File: src/rtl/hack_mem_fabric.sv
// hack_mem_fabric: data-memory fabric for the Hack platform.
// The UART host and the CPU data port share one slave bus, and the host has
// priority. The address is decoded into NUM_REGION base/end windows. Read data
// returns one cycle after the address, so a registered select steers it back to
// the master that issued the read. Any access that hits no window is logged in
// a sticky error register.
module hack_mem_fabric #(
  parameter int WIDTH      = 16,
  parameter int NUM_REGION = 3,
  parameter logic [NUM_REGION*WIDTH-1:0] REGION_BASE = {16'h6000, 16'h4000, 16'h0000},
  parameter logic [NUM_REGION*WIDTH-1:0] REGION_END  = {16'h6001, 16'h6000, 16'h4000},
  parameter int ERR_CW     = 8
) (
  input  logic                        clk,
  input  logic                        rst_n,
  // CPU data port
  input  logic [WIDTH-1:0]            addressM,
  input  logic [WIDTH-1:0]            outM,
  input  logic                        writeM,
  output logic [WIDTH-1:0]            inM,
  output logic                        cpu_stall,
  // UART host port
  input  logic [WIDTH-1:0]            host_address,
  input  logic                        host_wvalid,
  input  logic [WIDTH-1:0]            host_wdata,
  output logic                        host_wready,
  input  logic                        host_rvalid,
  output logic                        host_rready,
  output logic                        host_rrvalid,
  output logic [WIDTH-1:0]            host_rdata,
  // slave bus
  output logic [WIDTH-1:0]            slv_addr,
  output logic [WIDTH-1:0]            slv_wdata,
  output logic [NUM_REGION-1:0]       slv_write,
  input  logic [NUM_REGION*WIDTH-1:0] slv_rdata,
  // error reporting
  input  logic                        err_clear,
  output logic                        err_valid,
  output logic [WIDTH-1:0]            err_addr,
  output logic                        err_src,
  output logic [ERR_CW-1:0]           err_count
);

  // arbitration and bus mux
  logic                  w_host_req;
  logic                  w_host_rd;
  logic                  w_rd;
  logic                  w_bus_write;
  logic [WIDTH-1:0]      w_bus_addr;
  logic [WIDTH-1:0]      w_bus_wdata;
  // decode
  logic [NUM_REGION-1:0] w_region_hit;
  logic [NUM_REGION-1:0] w_hit_oh;
  logic                  w_any_hit;
  logic [WIDTH-1:0]      w_offset;
  // read return
  logic [WIDTH-1:0]      w_rdata;
  logic                  r_sel_vld;
  logic                  r_sel_host;
  logic [NUM_REGION-1:0] r_sel_hit;
  logic [WIDTH-1:0]      r_inm_hold;
  logic [WIDTH-1:0]      r_hdata_hold;
  // error state
  logic                  w_invalid;
  logic                  w_capture;
  logic                  r_err_valid;
  logic [WIDTH-1:0]      r_err_addr;
  logic                  r_err_src;
  logic [ERR_CW-1:0]     r_err_count;

  // The host always owns the bus when it requests it. A host write beats a host read.
  assign w_host_req  = host_wvalid | host_rvalid;
  assign w_host_rd   = host_rvalid & ~host_wvalid;
  // Every unstalled CPU cycle counts as a read, as does a granted host read.
  assign w_rd        = ~w_host_req | w_host_rd;
  assign w_bus_addr  = w_host_req ? host_address : addressM;
  assign w_bus_wdata = w_host_req ? host_wdata : outM;
  assign w_bus_write = w_host_req ? host_wvalid : writeM;

  assign cpu_stall   = w_host_req;
  assign host_wready = host_wvalid;
  assign host_rready = w_host_rd;

  // Raw window compare for each region: base inclusive, end exclusive.
  always_comb begin
    w_region_hit = '0;
    for (int i = 0; i < NUM_REGION; i++) begin
      w_region_hit[i] = (w_bus_addr >= REGION_BASE[i*WIDTH +: WIDTH]) &&
                        (w_bus_addr <  REGION_END[i*WIDTH +: WIDTH]);
    end
  end

  // The lowest-indexed hit wins. The offset is taken from the winning base and is zero on a miss.
  always_comb begin : p_decode
    logic v_found;
    v_found  = 1'b0;
    w_hit_oh = '0;
    w_offset = '0;
    for (int i = 0; i < NUM_REGION; i++) begin
      w_hit_oh[i] = w_region_hit[i] & ~v_found;
      v_found     = v_found | w_region_hit[i];
      w_offset    = w_offset |
                    ({WIDTH{w_hit_oh[i]}} & (w_bus_addr - REGION_BASE[i*WIDTH +: WIDTH]));
    end
    w_any_hit = v_found;
  end

  assign slv_addr  = w_offset;
  assign slv_wdata = w_bus_wdata;
  // On a miss w_hit_oh is all zeros, so an invalid write never reaches a slave.
  assign slv_write = {NUM_REGION{w_bus_write}} & w_hit_oh;

  // Select the read data of the region recorded for the previous cycle. No region selected gives 0.
  always_comb begin
    w_rdata = '0;
    for (int i = 0; i < NUM_REGION; i++) begin
      w_rdata = w_rdata | ({WIDTH{r_sel_hit[i]}} & slv_rdata[i*WIDTH +: WIDTH]);
    end
  end

  // Record who issued this cycle's read and which region it hit, so the data can be steered next cycle.
  always_ff @(posedge clk or negedge rst_n) begin
    if (!rst_n) begin
      r_sel_vld  <= 1'b0;
      r_sel_host <= 1'b0;
      r_sel_hit  <= '0;
    end else begin
      r_sel_vld  <= w_rd;
      r_sel_host <= w_host_rd;
      r_sel_hit  <= w_rd ? w_hit_oh : {NUM_REGION{1'b0}};
    end
  end

  // While its master is not reading, each read-data port holds its last delivered value.
  assign inM          = (r_sel_vld & ~r_sel_host) ? w_rdata : r_inm_hold;
  assign host_rdata   = (r_sel_vld &  r_sel_host) ? w_rdata : r_hdata_hold;
  assign host_rrvalid = r_sel_vld & r_sel_host;

  // Keep the last value shown on each read-data port for the cycles where it has no new read.
  always_ff @(posedge clk or negedge rst_n) begin
    if (!rst_n) begin
      r_inm_hold   <= '0;
      r_hdata_hold <= '0;
    end else begin
      r_inm_hold   <= inM;
      r_hdata_hold <= host_rdata;
    end
  end

  // The bus always has an owner, so a decode miss is always an invalid access.
  assign w_invalid = ~w_any_hit;
  // Capture when nothing is latched yet, or when a clear makes room in the same cycle.
  assign w_capture = w_invalid & (~r_err_valid | err_clear);

  // Sticky error flag, first-error address/source and saturating error count.
  always_ff @(posedge clk or negedge rst_n) begin
    if (!rst_n) begin
      r_err_valid <= 1'b0;
      r_err_addr  <= '0;
      r_err_src   <= 1'b0;
      r_err_count <= '0;
    end else begin
      if (w_invalid) begin
        r_err_valid <= 1'b1;
      end else if (err_clear) begin
        r_err_valid <= 1'b0;
      end else begin
        r_err_valid <= r_err_valid;
      end
      if (w_capture) begin
        r_err_addr <= w_bus_addr;
        r_err_src  <= w_host_req;
      end else begin
        r_err_addr <= r_err_addr;
        r_err_src  <= r_err_src;
      end
      if (w_invalid && (r_err_count != {ERR_CW{1'b1}})) begin
        r_err_count <= r_err_count + {{(ERR_CW-1){1'b0}}, 1'b1};
      end else begin
        r_err_count <= r_err_count;
      end
    end
  end

  assign err_valid = r_err_valid;
  assign err_addr  = r_err_addr;
  assign err_src   = r_err_src;
  assign err_count = r_err_count;

endmodule

File: config.mk
export PLATFORM = ihp-sg13g2
export DESIGN_NAME = hack_mem_fabric
export DESIGN_NICKNAME = d
export VERILOG_FILES = /design/src/rtl/hack_mem_fabric.sv
export SDC_FILE = /design/constraint.sdc
export NUM_CORES = 1
export LEC_CHECK = 0
export BUFFER_PORTS_ARGS = -buffer_cell sg13g2_buf_2
export CORE_ASPECT_RATIO = 1.1
export CORE_MARGIN = 22
export CORE_UTILIZATION = 46
export DETAILED_ROUTE_END_ITERATION = 6
export PLACE_DENSITY = 0.82
export SYNTH_ARGS = -nofsm -noshare
export SYNTH_HDL_FRONTEND = slang
export SYNTH_SLANG_ARGS = --single-unit
File: constraint.sdc
create_clock -name clk -period 1.55 [get_ports clk]
set_input_delay 0.155 -clock clk [delete_from_list [all_inputs] [get_ports clk]]
set_output_delay 0.155 -clock clk [all_outputs]
set_load 0.03 [all_outputs]
==> flow_summary.ini <==
[final_layout]
area_growth_pct = 40.99
final_util_pct = 66.53
drive_above_1_share_pct = 42.46
nets = 696
stdcell_area_mm2 = 0.008457
diodes = 0

[timing]
hold_violations = 0
max_freq_mhz = 706.0
min_period_over_period_pct = 91.38
holdWs_ns = 0.03631
setup_tns_ns = 0
grt_setup_unrepaired = false
worst_pin_slew_ns = 0.2681
drv_fanout = 1
slew_violations = 0
setup_violations = 0
clock-skew-final_ns = 0.002871
slew_headroom_pct = 89.31
fin_crit_ns = 1.416

[worst_setup_path]
crit_required_ns = 1.39
cp.arrival_ns = 1.26
crit_type = flip-flop to primary output
reg2reg_from = err_count[0]
reg2regPathDepth = 5
reg2reg_slack_ns = 0.42
rr_endpoint = err_count[2]
crit_start = r_sel_vld
critPathMaxFanout = 8
cp-start-kind = flip-flop
cp-end-kind = primary output
cp-endpoint = host_rdata[6]

[pwr]
cellLeakagePower_nw = 332.2
power.total_w = 0.004955
power_density_mw_per_mm2 = 586.0
p_sw_w = 0.001188
intPower_w = 0.003767
seq_power_share_pct = 53.3
p_comb_share_pct = 22.5
switching_share_pct = 23.97
clockPowerShare_pct = 24.2
vdd_drop_max_v = 0.004595

[detailed_routing]
ant_nets = 0
num_vias = 3281
wl_per_cell_um = 30.82
wl_mm = 17.79
vias_per_cell = 5.686
drc = 0
drt_pass1_iterations = 4
drt_iter0_markers = 144

[global_route]
gr-usage-metal4_pct = 0
antenna_found_initial = 0
grt_pass1_vias = 3447
grt_use_metal2_pct = 22.65
grt.busiest_layer = Metal2
grt_util_metal3_pct = 16.29
grt-ovfl-total = 0
grt_pass1_wl_mm = 25.82
grtUsageTotal_pct = 9.539
grt_max_degree = 17

[cts]
clk_latency_ns = 0.32
ctsHoldBuffers = 0
clk_pin_slew_worst_paths_ns = 0.03
clk_path_buf_depth = 2
h-tree-depth = 4
cts_buffers = 17
clock-root-buffer = buf_4
cts_tree = done
clock-sinks = 63

[yosys]
synth_cell_types = 28
synth_area_per_cell_um2 = 18.34
synthSimpleGateAreaFrac_pct = 16.09
synth_top_area_share_pct = 51.45
synth_commonest_cells = dfrbpq_1 (63), mux2_1 (51), nand2_1 (43), o21ai_1 (40), and2_1 (36)
yosysMostFrequentCell = dfrbpq_1
synth.area.mux_share_pct = 15.76
synth_warnings = 1
ys_seq_area_share_pct = 51.45
synthesis.area_mm2 = 0.005998
synth_cells = 327
synth-main-ff-cell = dfrbpq_1
synthTopCellsByArea = dfrbpq_1 (51%), mux2_1 (15%), o21ai_1 (6.0%)
synth_compound_area_share_pct = 11.55
synth_largest_area_cell = dfrbpq_1
synth_seq_cells = 63
synth_xor_area_share_pct = 1.210
synth_comb_area_leader = simple AND/OR/NAND/NOR gates

[min_path]
worstHoldStart = host_rvalid
hold_class = primary input to flip-flop

[floorplan]
fp-row-count = 31
die_h_um = 163.8
start_util_pct = 47.19
ios = 215
dieArea_mm2 = 0.02504
core_area_mm2 = 0.01271
die_w_um = 152.9
tapCellCount = 0

[run]
maxCapViolations = 0

[placement]
dpl_cell_area_mm2 = 0.008038
port_buffers = 212
gp_congestion = 0.6583
dp_hpwl_mm = 15.56

[status]
outcome = finished, violations left
violations = fanout limit
[state kept, by name, indices dropped and copies added, names as in the netlist]
signal        flops
err_addr         16
err_count         8
err_src           1
err_valid         1
r_hdata_hold     16
r_inm_hold       16
r_sel_hit         3
r_sel_host        1
r_sel_vld         1
[cell families after synthesis]
logic type,Yosys count
flip-flops,63
multiplexers,52
other,1
AND/OR/NAND/NOR,114
AO/OA/AOI/OAI,64
XOR/XNOR,5
buffers and inverters,28
[power by group through the flow]
stage,combinational [W],clock [W],sequential (W)
after floorplan,0.000486,0,0.00280
after global placement,0.00110,0,0.00266
after detailed placement,0.00112,0,0.00266
after CTS,0.00112,0.00122,0.00265
after global routing,0.00120,0.00129,0.00267
final,0.00112,0.00120,0.00264
[area by class of cell]
class	instances	area (um2)
inverter	7	43.55
tie	2	14.52
multi-input combinational	235	2682
clock buffer	17	391.9
fill	611	4255
clock inverter	1	5.443
timing repair buffer	252	2234
sequential	63	3086
[what timing repair did]
item,CTS,global route
setup buffers,0,1
resized for setup,0,5
endpoints found under the setup margin,0,8
[cells in the final DEF (no fill, tap or decap), types with 2 or more instances in the layout]
cell,n
buf_2,223
dfrbpq_1,63
mux2_1,51
nand2_1,43
o21ai_1,40
and2_1,36
buf_1,29
a221oi_1,18
buf_8,16
nor2_1,12
inv_1,7
nor4_1,7
nor2b_1,5
nor3_1,4
xnor2_1,4
a21oi_1,2
a21o_1,2
tielo,2
[worst max-delay path, stage by stage (launching register included)]
cell      delay [ns]
dfrbpq_1        0.19
nand2_1         0.13
buf_2           0.16
buf_1           0.14
o21ai_1         0.15
buf_2           0.16
[stage by stage]
stage | cells | setup slack, ns
2_1_floorplan | 328 | 0.2611
3_3_place_gp | 558 | 0.2209
3_5_place_dp | 558 | 0.1720
4_1_cts | 576 | 0.02556
5_1_grt | 577 | 0.01225
6_report | 577 | 0.1335
[worst min-delay path by stage]
stage / to / cells after the start
after floorplan: err_addr[0] / 0
after global routing: r_sel_host / 2
after global placement: r_hdata_hold[4] / 2
after CTS: r_sel_host / 2
after detailed placement: r_inm_hold[2] / 2
final: r_sel_host / 2
[routing by layer]
| layer | vias to the layer above | wire (um) |
|---|---|---|
| Metal2 | 1517 | 8609 |
| Metal3 | 62 | 8797 |
| Metal5 | - | 7 |
| Metal1 | 1700 | - |
| Metal4 | 2 | 371 |
No activity file was read; power rests on OpenSTA's default activity.
